===== src/rtl/qspi_flash_reader.sv =====
// Single-word Quad Output Fast Read (0x6B) engine for the external QSPI flash window.
// Optional one-entry last-word cache: define QSPI_LAST_WORD_CACHE_EN.
module qspi_flash_reader #(
    parameter int unsigned CLK_DIV = 1,
    parameter int unsigned ADDR_W  = 22
) (
    input  logic              clk,
    input  logic              rst,
    input  logic              req_i,
    input  logic [ADDR_W-1:0] addr_i,
    input  logic              flush_i,
    output logic              ready_o,
    output logic              rvalid_o,
    output logic [31:0]       rdata_o,
    input  logic [3:0]        qspi_io_i,
    output logic [3:0]        qspi_io_o,
    output logic [3:0]        qspi_io_t,
    output logic              qspi_ck_o,
    output logic              qspi_cs_o
);

    typedef enum logic [2:0] {
        S_IDLE, S_CMD, S_ADDR, S_DUMMY, S_DATA, S_DONE
    } state_t;

    localparam logic [7:0] CMD_QOFR = 8'h6B;
    localparam logic [3:0] DIV_LAST = 4'(CLK_DIV - 1);

    state_t      state_q;
    logic [5:0]  per_q;
    logic [3:0]  div_q;
    logic [31:0] sh_q;
    logic        io0_q;
    logic [3:0]  io_t_q;
    logic        ck_q;
    logic        cs_q;
    logic        ready_q;
    logic        rvalid_q;
    logic [31:0] rdata_q;

    logic [23:0] baddr;
    logic        hit;
    logic [31:0] cache_word;

    assign baddr = 24'({addr_i, 2'b00});

    // Nibbles arrive byte-ascending, high nibble first; the last byte received is the MSB.
    function automatic logic [31:0] byte_swap(input logic [31:0] b);
        return {b[7:0], b[15:8], b[23:16], b[31:24]};
    endfunction

    // NOTE: every register below uses <= so all of them sample pre-edge values together.
    always_ff @(posedge clk or negedge rst) begin
        if (!rst) begin
            state_q  <= S_IDLE;
            per_q    <= '0;
            div_q    <= '0;
            sh_q     <= '0;
            io0_q    <= 1'b0;
            io_t_q   <= 4'hF;
            ck_q     <= 1'b0;
            cs_q     <= 1'b1;
            ready_q  <= 1'b1;
            rvalid_q <= 1'b0;
            rdata_q  <= '0;
        end else begin
            rvalid_q <= 1'b0;
            case (state_q)
                S_IDLE: begin
                    if (req_i) begin
                        ready_q <= 1'b0;
                        if (hit) begin
                            rvalid_q <= 1'b1;
                            rdata_q  <= cache_word;
                            state_q  <= S_DONE;
                        end else begin
                            state_q <= S_CMD;
                            cs_q    <= 1'b0;
                            ck_q    <= 1'b0;
                            io_t_q  <= 4'b1110;
                            io0_q   <= CMD_QOFR[7];
                            sh_q    <= {CMD_QOFR[6:0], baddr, 1'b0};
                            per_q   <= '0;
                            div_q   <= '0;
                        end
                    end
                end
                S_CMD, S_ADDR, S_DUMMY, S_DATA: begin
                    if (div_q != DIV_LAST) begin
                        div_q <= div_q + 4'd1;
                    end else begin
                        div_q <= '0;
                        ck_q  <= ~ck_q;
                        // End of a high half closes one SCK period: sample, then shift.
                        if (ck_q) begin
                            per_q <= per_q + 6'd1;
                            io0_q <= (per_q < 6'd31) ? sh_q[31] : 1'b0;
                            if (state_q == S_DATA) sh_q <= {sh_q[27:0], qspi_io_i};
                            else                   sh_q <= {sh_q[30:0], 1'b0};
                            case (per_q)
                                6'd7:  state_q <= S_ADDR;
                                6'd31: begin
                                    state_q <= S_DUMMY;
                                    io_t_q  <= 4'hF;
                                end
                                6'd39: state_q <= S_DATA;
                                6'd47: begin
                                    state_q  <= S_DONE;
                                    cs_q     <= 1'b1;
                                    rvalid_q <= 1'b1;
                                    rdata_q  <= byte_swap({sh_q[27:0], qspi_io_i});
                                end
                                default: ;
                            endcase
                        end
                    end
                end
                S_DONE: begin
                    state_q <= S_IDLE;
                    ready_q <= 1'b1;
                end
                default: state_q <= S_IDLE;
            endcase
        end
    end

`ifdef QSPI_LAST_WORD_CACHE_EN
    logic [ADDR_W-1:0] addr_q;
    logic [ADDR_W-1:0] tag_q;
    logic [31:0]       cword_q;
    logic              cvalid_q;

    assign hit        = cvalid_q && !flush_i && (tag_q == addr_i);
    assign cache_word = cword_q;

    // NOTE: the cache entry is only a few flops, so tag and word are reset along with the valid bit.
    always_ff @(posedge clk or negedge rst) begin
        if (!rst) begin
            addr_q   <= '0;
            tag_q    <= '0;
            cword_q  <= '0;
            cvalid_q <= 1'b0;
        end else begin
            if (state_q == S_IDLE && req_i) addr_q <= addr_i;
            if (flush_i) begin
                cvalid_q <= 1'b0;
            end else if (state_q == S_DONE) begin
                cvalid_q <= 1'b1;
                tag_q    <= addr_q;
                cword_q  <= rdata_q;
            end
        end
    end
`else
    logic unused_flush;
    assign unused_flush = flush_i;
    assign hit          = 1'b0;
    assign cache_word   = '0;
`endif

    assign ready_o   = ready_q;
    assign rvalid_o  = rvalid_q;
    assign rdata_o   = rdata_q;
    assign qspi_io_o = {3'b000, io0_q};
    assign qspi_io_t = io_t_q;
    assign qspi_ck_o = ck_q;
    assign qspi_cs_o = cs_q;

endmodule

===== config.mk =====
export PLATFORM = asap7
export DESIGN_NAME = qspi_flash_reader
export DESIGN_NICKNAME = d
export VERILOG_FILES = /design/src/rtl/qspi_flash_reader.sv
export SDC_FILE = /design/constraint.sdc
export NUM_CORES = 1
export LEC_CHECK = 0
export BUFFER_PORTS_ARGS = -buffer_cell BUFx2_ASAP7_75t_R
export CAP_MARGIN = 20
export CORE_MARGIN = 1.2
export CORE_UTILIZATION = 39
export CORNER = TC
export CTS_CLUSTER_DIAMETER = 30
export DETAILED_ROUTE_END_ITERATION = 7
export PLACE_DENSITY_LB_ADDON = 0.12
export SYNTH_ARGS = -nofsm -noshare
export SYNTH_HDL_FRONTEND = slang
export SYNTH_SLANG_ARGS = --single-unit

===== constraint.sdc =====
# times in ps, capacitances in fF
create_clock -name clk -period 325 [get_ports clk]
set_input_delay 65 -clock clk [delete_from_list [all_inputs] [get_ports clk]]
set_output_delay 65 -clock clk [all_outputs]
set_load 0.5 [all_outputs]

# Word-level counts from Yosys, hierarchy flattened

Index checks and enable logic that the tools add are counted.

Logic and storage cells: 82
Bits in registers: 86
Input port bits: 30

Order comparisons: 1
$add $sub $neg: 2
Bitwise logic cells: 2
Eq/ne operators: 15
Reductions and logical operators: 13
Mux-type cells: 38

Operators with widths:

| kind                                                                 | number |
|---|---|
| 32-bit 2-to-1 mux                                                    | 4 |
| 32-bit case mux with 2 select lines                                  | 1 |
| 4-bit 2-to-1 mux                                                     | 6 |
| 6-bit 2-to-1 mux                                                     | 3 |
| 4-bit case mux with 2 select lines                                   | 2 |
| 6-bit == test, second input constant                                 | 2 |
| 1-bit 2-to-1 mux                                                     | 12 |
| 3-bit case mux with 4 select lines                                   | 1 |
| 6-bit case mux with 2 select lines                                   | 1 |
| 4-bit AND reduction                                                  | 3 |
| 5-bit AND reduction                                                  | 2 |
| 3-bit 2-to-1 mux                                                     | 3 |
| 2-bit != test, second input constant                                 | 4 |
| 1-bit case mux with 2 select lines                                   | 4 |
| 6-bit by 1-bit adder with 6-bit output, second input constant        | 1 |
| 3-bit by 2-bit == test with 1-bit output, second input constant      | 2 |
| 3-bit == test, second input constant                                 | 2 |
| 6-bit by 3-bit == test with 1-bit output, second input constant      | 1 |
| 6-bit by 5-bit == test with 1-bit output, second input constant      | 1 |
| 6-bit by 5-bit < comparator with 1-bit output, second input constant | 1 |
| 3-bit case mux with 2 select lines                                   | 1 |
| 5-bit by 2-bit != test with 1-bit output, second input constant      | 1 |
| 4-bit by 1-bit adder with 4-bit output, second input constant        | 1 |
| 2-bit AND reduction                                                  | 2 |
| other kinds (8)                                                      | 10 |

# Depth between registers and ports, before layout

Gate-level depths: netlist of run 1.

Word-level depth: 5
Depth in mapped cells: 8

# Least setup slack after synthesis of run 1

Ideal clock, no wire load.

Kind: reg-to-reg
Start: reg state_q[0]
End: reg sh_q[10]
Stages on the path, launching flop included: 8
Path slack: 40.1 ps
Data arrival time: 256.5 ps
Period minus slack after synthesis: 284.9 ps
Library setup time: 28.4 ps
Cell sequence: DFFASRHQNx1 -> NAND2x1 -> BUFx2 -> BUFx2 -> NAND2x1 -> OA211x2 -> OR3x1 -> OAI21x1

Longest elaborated chain between the ends: 5
Elaborated cells between the ends (all ways): 15
Those cells by class: 7 x eq/ne; 4 x mux; 4 x reduce/logical

RTL lines:

| item                                | line   | RTL |
|---|---|---|
| from (decl)                         | 29     | `state_t state_q;` |
| from (signal assigned)              | 55     | `state_q <= S_IDLE;` |
| from (signal assigned)              | 75     | `state_q <= S_DONE;` |
| from (signal assigned)              | 77     | `state_q <= S_CMD;` |
| 3-bit == test                       | 68, 98 |  |
| 32-bit 2-to-1 mux                   | 98     | `if (state_q == S_DATA) sh_q <= {sh_q[27:0], qspi_io_i};` |
| 32-bit 2-to-1 mux                   | 95     | `if (ck_q) begin` |
| 32-bit 2-to-1 mux                   | 89     | `if (div_q != DIV_LAST) begin` |
| 32-bit case mux with 2 select lines | 68     | `case (state_q)` |
| to (signal assigned)                | 82     | `sh_q <= {CMD_QOFR[6:0], baddr, 1'b0};` |
| to (signal assigned)                | 98     |  |
| to (signal assigned)                | 99     | `else sh_q <= {sh_q[30:0], 1'b0};` |
| to (decl)                           | 32     | `logic [31:0] sh_q;` |

Several ways; a longest one is shown, not always the timed one. The select of a mux whose other input is x is not followed.
A chain may end at the register's enable or synchronous reset.

# Worst setup path after layout of run 1

Start: reg state_q[0]
End: reg rdata_q[6] (netlist: rdata_o[6])

Longest elaborated chain between the ends: 3
Elaborated cells between the ends (all ways): 6
Those cells by class: 4 x eq/ne; 2 x reduce/logical

RTL lines:

| item                                  | line | RTL |
|---|---|---|
| 3-bit == test (tied with other cells) | 68   |  |
| 4-bit OR reduction (*)                | 68   |  |
| 4-bit AND reduction (no line) (*)     | --   |  |
| to (signal assigned)                  | 74   | `rdata_q <= cache_word;` |
| to (signal assigned)                  | 111  | `rdata_q <= byte_swap({sh_q[27:0], qspi_io_i});` |
| to (decl)                             | 39   | `logic [31:0] rdata_q;` |

Every way passes the cells marked *; elsewhere a longest branch is shown, timed or not.

==> flow_summary.toml, run 1 <==
[run_status]
outcome = "finished clean"

[setup_path]
path_max_fanout = 21
critPathRequiredTime_ps = 373
path_class = "reg -> reg"
startpoint_type = "flop"
cp_slowest_cell = "DFFASRHQNx1"
r2r_slack_ps = 20
cp_num_buf_inv = 1
reg2reg_from = "state_q[0]$_DFFE_PN0P_"
critical_path.max_stage_delay_ps = 78
path_depth = 5
cp-endpoint = "rdata_o[6]$_DFFE_PN0P_"
setup.worst_path.end_class = "flop"
crit_start = "state_q[0]$_DFFE_PN0P_"
critPathTopFamily = "simple AND/OR/NAND/NOR gates"
r2r_end = "rdata_o[6]$_DFFE_PN0P_"
r2r_cells = 5
path_cells = "AND2x4 -> XNOR2x2 -> AND5x2 -> BUFx3 -> OA21x2"
cp.arrival_ps = 353

[timing]
fin_ws_ps = 19.9
rsz0062_at_grt = "no"
finalHoldViolCount = 0
setup_tns_ps = 0
setup_viol = 0
fmax_mhz = 3280
worst_pin_slew_ps = 131
slew_viol_final = 0
maxSlewHeadroom_pct = 59.0
clock_skew_ps = 4.03
timing.final.crit_period_ps = 305
timing.final.crit_share_pct = 93.9

[die]
io_pins = 74
start_util_pct = 40.3
rows = 48
die_area_um2 = 247
die_h_um = 15.7
die_w_um = 15.7
coreArea_um2 = 171

[pwr]
power.total_mw = 0.412
powerDensity_nw_per_um2 = 5120
cellLeakagePower_nw = 69.9
peakVddDrop_v = 0.00150

[synth]
synth_area_leader_cell = "DFFASRHQNx1"
yosysTopAreaCellShare_pct = 45.5
synth_cell_type_count = 33
yosys-top-cells-area = "DFFASRHQNx1 (45%), NAND2x1 (10%), OA211x2 (7.8%)"
synth.avg_cell_area_um2 = 0.141
yosys_register_bits = 83
synthCells = 489
ys_async_sr_fraction_pct = 100
synth_ff_type = "DFFASRHQNx1"
syn_area_um2 = 69.2
yosysWarnings = 1
yosysSeqAreaShare_pct = 45.5

[cts]
clockBufferDepth = 2
clock_latency_ps = 64
cts_resized = 0
clk_pin_slew_ps = 25
cts_tree = "built"
cts.sinks = 83
root_buffer = "BUFx4"
htree_levels = 3
ctsHoldBuffers = 0
cts_setup_buffers = 0
numCtsBuffers = 9

[drt]
ant_nets = 0
wire_per_inst_um = 1.95
wl_um = 1430
drt_iter0_drc = 162
vias = 4978
post-route-drc-count = 0
wl_m3_um = 697
drtPass1Iterations = 3
viasPerCell = 6.80
m2_length_um = 577
wl_m4_um = 103

[placement]
place_congestion = 0.526
dp_slack_ps = 26.2
port-buffer-count = 66
place_area_um2 = 78.5
dpl.hpwl_um = 1020

[grt]
grt_pass1_vias = 4617
track_usage_pct = 7.34
grt_pass1_wl_um = 2320
overflow = 0
grt_max_degree = 51

[final_layout]
seqCellArea_um2 = 31.5
final_net_count = 661
fill_cells = 943
multi_input_area_um2 = 31.2
area_growth_pct = 16.1
n_antenna_cell = 0
drive_gt1_share_pct = 32.4
fin_area_um2 = 80.4

[job]
maxCapViolCount = 0

[min_path]
hold_path_class = "in -> async"
## flip-flops by register name, indices dropped and copies added, names as in the netlist
| signal | cells |
|---|---|
| io0_q | 1 |
| state_q | 3 |
| rvalid_o | 1 |
| rdata_o | 32 |
| div_q | 4 |
| qspi_cs_o | 1 |
| sh_q | 32 |
| per_q | 6 |
| ready_o | 1 |
| qspi_io_t | 1 |
| qspi_ck_o | 1 |
## worst min-delay path by stage
stage	start	to	slack [ps]
6_report	rst	sh_q[19]$_DFFE_PN0P_	16
5_1_grt	rst	sh_q[19]$_DFFE_PN0P_	16
4_1_cts	rst	sh_q[19]$_DFFE_PN0P_	17
3_5_place_dp	sh_q[30]$_DFFE_PN0P_	sh_q[30]$_DFFE_PN0P_	57
3_3_place_gp	sh_q[30]$_DFFE_PN0P_	sh_q[30]$_DFFE_PN0P_	56
2_1_floorplan	rst	qspi_cs_o$_DFFE_PN1P_	38
## cells in the mapped netlist (3+ instances only)
cell type	number
INVx1	50
BUFx2	27
DFFASRHQNx1	83
OR3x1	37
BUFx12f	3
NOR2x1	4
OA21x2	41
BUFx6f	6
BUFx3	6
AO21x1	15
AND3x1	23
OA211x2	46
AND4x1	3
OAI21x1	37
NAND2x1	82
AND2x2	6
## stage by stage
stage | instances | util, % | hold WS [ps]
2_1_floorplan | 576 | - | 38.3
3_5_place_dp | 716 | 45.8 | 56.6
6_report | 732 | 46.9 | 16.5
3_3_place_gp | 716 | 45.8 | 56.4
4_1_cts | 732 | 46.9 | 16.9
5_1_grt | 732 | 46.9 | 16.3
## where the power goes
| group | switching [mW] | leakage, nW | total, mW | internal, mW |
|---|---|---|---|---|
| clock | 0.0994 | 2.37 | 0.204 | 0.105 |
| sequential | 0 | 12.8 | 0.181 | 0.181 |
| combinational | 0.0191 | 54.7 | 0.0266 | 0.00744 |
| total | 0.119 | 69.9 | 0.412 | 0.293 |
## routing by layer
layer  part of all wire (%)  GRT usage (%)  vias up
M2                       40           17.1     2822
M6                        0              0        0
M4                      7.2           1.68       57
M5                      3.6           2.53        0
M3                       49           14.6      258
M7                        0              0        -
M1                        -              -     1841
## cells in the final DEF (no fill, tap or decap), types with 14 or more instances in the layout
cell,netlist,routed
INVx1,50,50
OA21x2,41,41
BUFx2,27,68
AO21x1,15,14
DFFASRHQNx1,83,83
OR3x1,37,37
OAI21x1,37,37
AND3x1,23,23
OA211x2,46,46
TIEHIx1,1,86
NAND2x1,82,82
BUFx3,6,17
## cells by family after synthesis
| logic type | synth area share (%) |
|---|---|
| buffers and inverters | 9.27 |
| XOR/XNOR | 0.717 |
| flip-flops | 45.5 |
| adder cells (fa/ha/maj) | 0.190 |
| AO/OA/AOI/OAI | 22.8 |
| other | 0.126 |
| AND/OR/NAND/NOR | 21.4 |
## cell type report
class                   instances  share of cell area, %
flip-flops and latches         83                   39.2
multi-input cells             311                   38.9
repair buffers                 86                   8.47
tie cells                      89                   4.84
well taps                      96                   3.48
inverters                      51                   2.81
clock buffers                  16                   2.36
No activity file was read; power rests on OpenSTA's default activity.
==> run 2, diff against run 1 <==
--- a/config.mk
+++ b/config.mk
@@ -7,7 +7,6 @@
 export LEC_CHECK = 0
 export BUFFER_PORTS_ARGS = -buffer_cell BUFx2_ASAP7_75t_R
 export CAP_MARGIN = 20
-export CORE_MARGIN = 1.2
 export CORE_UTILIZATION = 39
 export CORNER = TC
 export CTS_CLUSTER_DIAMETER = 30
==> run 2 against run 1 <==
Effect of this change:
- die area decreased by 5.0%
- sequential share of layout area hardly changed
- register-to-register slack worse by 6 ps
- setup slack got worse by 6.2 ps
- clock skew grew 0.83 ps
- design area barely moved
- final cell count rose by 0.41%
- via count down 1.4%
- largest cell class unchanged
- largest power group unchanged
==> flow_summary.toml, run 2 (synthesis gave the netlist of run 1 again) <==
[cts]
cts_tree = "built"
ctsHoldBuffers = 0
clockBufferDepth = 2
cts.sinks = 83
root_buffer = "BUFx4"
cts_resized = 0
htree_levels = 3
numCtsBuffers = 9
cts_setup_buffers = 0
clock_latency_ps = 64
clk_pin_slew_ps = 26

[drt]
wl_m4_um = 112
wl_um = 1390
wire_per_inst_um = 1.89
wl_m3_um = 633
drtPass1Iterations = 3
post-route-drc-count = 0
ant_nets = 0
vias = 4909
drt_iter0_drc = 191
viasPerCell = 6.68
m2_length_um = 591

[grt]
overflow = 0
grt_pass1_vias = 4484
track_usage_pct = 7.61
grt_pass1_wl_um = 2260
grt_max_degree = 46

[placement]
port-buffer-count = 66
dp_slack_ps = 18.4
place_congestion = 0.523
dpl.hpwl_um = 989

[pwr]
powerDensity_nw_per_um2 = 4880
peakVddDrop_v = 0.00188
cellLeakagePower_nw = 69.9

[final_layout]
n_antenna_cell = 0
mostFrequentLayoutCells = "TIEHIx1 (86), DFFASRHQNx1 (83), NAND2x1 (82)"
final_common_cell = "TIEHIx1"
drive_gt1_share_pct = 32.5
area_growth_pct = 16.1
final_net_count = 662

[timing]
worst_pin_slew_ps = 126
fin_ws_ps = 13.7
clock_skew_ps = 4.86
timing.final.crit_period_ps = 311
setup_tns_ps = 0
finalHoldViolCount = 0
setup_viol = 0
fmax_mhz = 3210
rsz0062_at_grt = "no"
maxSlewHeadroom_pct = 60.7
timing.final.crit_share_pct = 95.8
slew_viol_final = 0

[die]
rows = 49
die_w_um = 15.3
coreArea_um2 = 176
die_h_um = 15.3
die_area_um2 = 235
io_pins = 74
start_util_pct = 39.4

[setup_path]
path_max_fanout = 34
r2r_slack_ps = 14
setup.worst_path.end_class = "flop"
startpoint_type = "flop"
cp.arrival_ps = 358
critPathRequiredTime_ps = 371
path_class = "reg -> reg"

[job]
maxCapViolCount = 0

[min_path]
hold_path_class = "in -> async"

[run_status]
outcome = "finished clean"
[run 2: cell count changes in the layout (fill, tap and decap cells not counted)]
cell / change
BUFx2: +1
BUFx3: +1
BUFx6f: -1
BUFx8: -1
INVx3: +1
[run 2: through the flow]
stage               utilization, %  hold slack [ps]  instance area (um^2)  std cells  power, mW
finish                        45.7             11.2                  80.3        735      0.392
global route                  45.7             7.81                  80.3        735      0.410
CTS                           45.7             12.0                  80.3        735      0.398
detailed placement            44.8             56.5                  78.7        719      0.213
global placement              44.8             56.3                  78.7        719      0.213
floorplan                        -             38.3                  73.0        576      0.198
[run 2: final timing paths]
path | start | end | depth (start not counted)
min reg2reg | sh_q[30]$_DFFE_PN0P_ | sh_q[30]$_DFFE_PN0P_ | 1
max in group asynchronous | rst | per_q[3]$_DFFE_PN0P_ | 2
min in group clk | qspi_io_i[2] | rdata_o[26]$_DFFE_PN0P_ | 2
min | rst | sh_q[8]$_DFFE_PN0P_ | 1
max reg2reg | state_q[2]$_DFFE_PN0P_ | rdata_o[24]$_DFFE_PN0P_ | 6
max | state_q[2]$_DFFE_PN0P_ | rdata_o[24]$_DFFE_PN0P_ | 6
[run 2: layout make-up]
type | instances | area [um^2]
tap | 98 | 2.86
clock inverter | 1 | 0.0729
tie | 89 | 3.89
clock buffer | 15 | 1.59
multi-input combinational | 311 | 31.2
fill | 968 | 95.4
sequential | 83 | 31.5
inverter | 51 | 2.26
timing repair buffer | 87 | 6.95
[run 2: routing by layer]
layer / up-vias / global-route usage [%] / share of wire, %
M1: 1844 / - / -
M2: 2759 / 19.0 / 42
M3: 257 / 13.8 / 46
M4: 49 / 2.05 / 8.1
M5: 0 / 2.78 / 3.9
M6: 0 / 0 / 0
M7: - / 0 / 0
[run 2: power breakdown]
| part | switching, mW | leakage, nW | internal (mW) | total [mW] |
|---|---|---|---|---|
| Clock | 0.0990 | 1.97 | 0.0861 | 0.185 |
| Combinational | 0.0191 | 55.1 | 0.00744 | 0.0266 |
| Sequential | 0 | 12.8 | 0.181 | 0.181 |
| Total | 0.118 | 69.9 | 0.274 | 0.392 |
[run 2: worst max-delay path, cell delays in order (launching register included)]
cell and delay [ps]:
DFFASRHQNx1 75, BUFx6f 39, XNOR2x1 29, BUFx3 31
OR4x1 71, NAND2x1 22, OA21x2 24
==> run 3, diff against run 2 <==
--- a/config.mk
+++ b/config.mk
@@ -7,7 +7,7 @@
 export LEC_CHECK = 0
 export BUFFER_PORTS_ARGS = -buffer_cell BUFx2_ASAP7_75t_R
 export CAP_MARGIN = 20
-export CORE_UTILIZATION = 39
+export CORE_UTILIZATION = 40
 export CORNER = TC
 export CTS_CLUSTER_DIAMETER = 30
 export DETAILED_ROUTE_END_ITERATION = 7
==> run 3 against run 2 <==
Effect of this change:
- clock power increased by 16%
- count of clock-buffer cells in the layout down 1
- non-clock buffer count down 2
- largest power group unchanged
- sequential share of layout area fell by 0.085 points
- design area rose by 0.22%
- critical path depth down 1
- via count increased by 0.26%
- final cell count down 0.54%
==> flow_summary.toml, run 3 (synthesis gave the netlist of run 1 again) <==
[timing]
setup_tns_ps = 0
finalHoldViolCount = 0
setup_viol = 0
timing.final.crit_period_ps = 307
clock_skew_ps = 4.19
slew_viol_final = 0
maxSlewHeadroom_pct = 50.1
timing.final.crit_share_pct = 94.5
fmax_mhz = 3250
worst_pin_slew_ps = 160
rsz0062_at_grt = "no"

[cts]
clk_pin_slew_ps = 26
clock_latency_ps = 65
cts_resized = 0
cts_setup_buffers = 0
ctsHoldBuffers = 0
numCtsBuffers = 9
root_buffer = "BUFx4"
clockBufferDepth = 2
cts_tree = "built"
htree_levels = 3
cts.sinks = 83

[job]
maxCapViolCount = 0

[setup_path]
path_cells = "AND2x4 -> XNOR2x2 -> AND5x2 -> BUFx3 -> OA21x2"
r2r_end = "rdata_o[17]$_DFFE_PN0P_"
r2r_slack_ps = 18
r2r_cells = 5
cp_slowest_cell = "DFFASRHQNx1"
critical_path.max_stage_delay_ps = 77
critPathTopFamily = "simple AND/OR/NAND/NOR gates"
reg2reg_from = "state_q[0]$_DFFE_PN0P_"
cp.arrival_ps = 355
startpoint_type = "flop"
cp_num_buf_inv = 1
setup.worst_path.end_class = "flop"
path_max_fanout = 22
cp-endpoint = "rdata_o[17]$_DFFE_PN0P_"
critPathRequiredTime_ps = 373
crit_start = "state_q[0]$_DFFE_PN0P_"
path_depth = 5
path_class = "reg -> reg"

[die]
rows = 48
die_area_um2 = 230
die_w_um = 15.2
io_pins = 74
coreArea_um2 = 170
start_util_pct = 40.7
die_h_um = 15.2

[placement]
port-buffer-count = 66
place_congestion = 0.535
dpl.hpwl_um = 988

[drt]
viasPerCell = 6.73
wire_per_inst_um = 1.92
wl_um = 1400
drt_iter0_drc = 155
ant_nets = 0
drtPass1Iterations = 4
vias = 4922
post-route-drc-count = 0

[grt]
track_usage_pct = 7.65
use_m3_pct = 15.4
overflow = 0
grt_pass1_wl_um = 2250
grt_busiest_layer = "M2"
gr-usage-m4_pct = 2.10
grt_max_degree = 54
grt_pass1_vias = 4577
grtUsagem2_pct = 17.3

[final_layout]
area_growth_pct = 16.4
fill_cells = 928
seqCellArea_um2 = 31.5
n_antenna_cell = 0
final_net_count = 660
drive_gt1_share_pct = 32.3
mostFrequentLayoutCells = "TIEHIx1 (86), DFFASRHQNx1 (83), NAND2x1 (82)"
multi_input_area_um2 = 31.2
final_common_cell = "TIEHIx1"

[pwr]
p_clk_share_pct = 50.9
p_sw_share_pct = 29.6
p_sw_mw = 0.125
power.internal_mw = 0.297
cellLeakagePower_nw = 70.3
power.total_mw = 0.422
pwr-share-seq_pct = 42.8
p_comb_share_pct = 6.3
powerDensity_nw_per_um2 = 5240
peakVddDrop_v = 0.00170

[min_path]
hold_path_class = "in -> async"

[run_status]
outcome = "finished clean"
run 3: cell count changes in the layout (fill, tap and decap cells not counted), sizes merged:
cell	before	now
BUF	102	99
INV	52	53
run 3: cell type report:
| class | instances | share of cell area [%] |
|---|---|---|
| Sequential cell | 83 | 39.1 |
| Multi-Input combinational cell | 311 | 38.8 |
| Timing Repair Buffer | 85 | 8.49 |
| Tie cell | 89 | 4.84 |
| Tap cell | 96 | 3.48 |
| Inverter | 51 | 2.81 |
| Clock buffer | 14 | 2.30 |
| Clock inverter | 2 | 0.199 |
run 3: metal layers:
metal  part of all wire [%]  up-vias  routed length (um)
M4                      8.1       51                 113
M3                       50      249                 704
M7                        0        -                   0
M2                       38     2782                 538
M5                      3.4        0                  47
M1                        -     1840                   -
M6                        0        0                   0
run 3: worst min path at each step:
stage,startpoint,to,slack [ps],depth (start not counted)
finish,rst,rdata_o[6]$_DFFE_PN0P_,9,1
global route,rst,rdata_o[2]$_DFFE_PN0P_,12,1
CTS,rst,rdata_o[6]$_DFFE_PN0P_,16,1
global placement,sh_q[29]$_DFFE_PN0P_,sh_q[29]$_DFFE_PN0P_,56,1
detailed placement,sh_q[28]$_DFFE_PN0P_,sh_q[28]$_DFFE_PN0P_,56,1
floorplan,rst,qspi_cs_o$_DFFE_PN1P_,38,0
run 3: power by group through the flow:
stage               clock network (mW)  logic [mW]  registers [mW]
floorplan                            0      0.0109           0.187
global placement                     0      0.0262           0.187
detailed placement                   0      0.0264           0.187
CTS                              0.219      0.0264           0.181
global route                     0.228      0.0286           0.180
finish                           0.214      0.0265           0.181
run 3: through the flow:
| stage | std cells | hold WS, ps | util [%] | area (um^2) | setup slack (ps) |
|---|---|---|---|---|---|
| final | 731 | 9.21 | 47.3 | 80.5 | 17.8 |
| after global routing | 731 | 12.1 | 47.3 | 80.5 | 11.3 |
| after CTS | 731 | 15.6 | 47.3 | 80.5 | 21.5 |
| after detailed placement | 715 | 56.3 | 46.2 | 78.5 | 26.1 |
| after global placement | 715 | 56.5 | 46.2 | 78.5 | 29.2 |
| after floorplan | 576 | 38.3 | - | 73.0 | 40.1 |
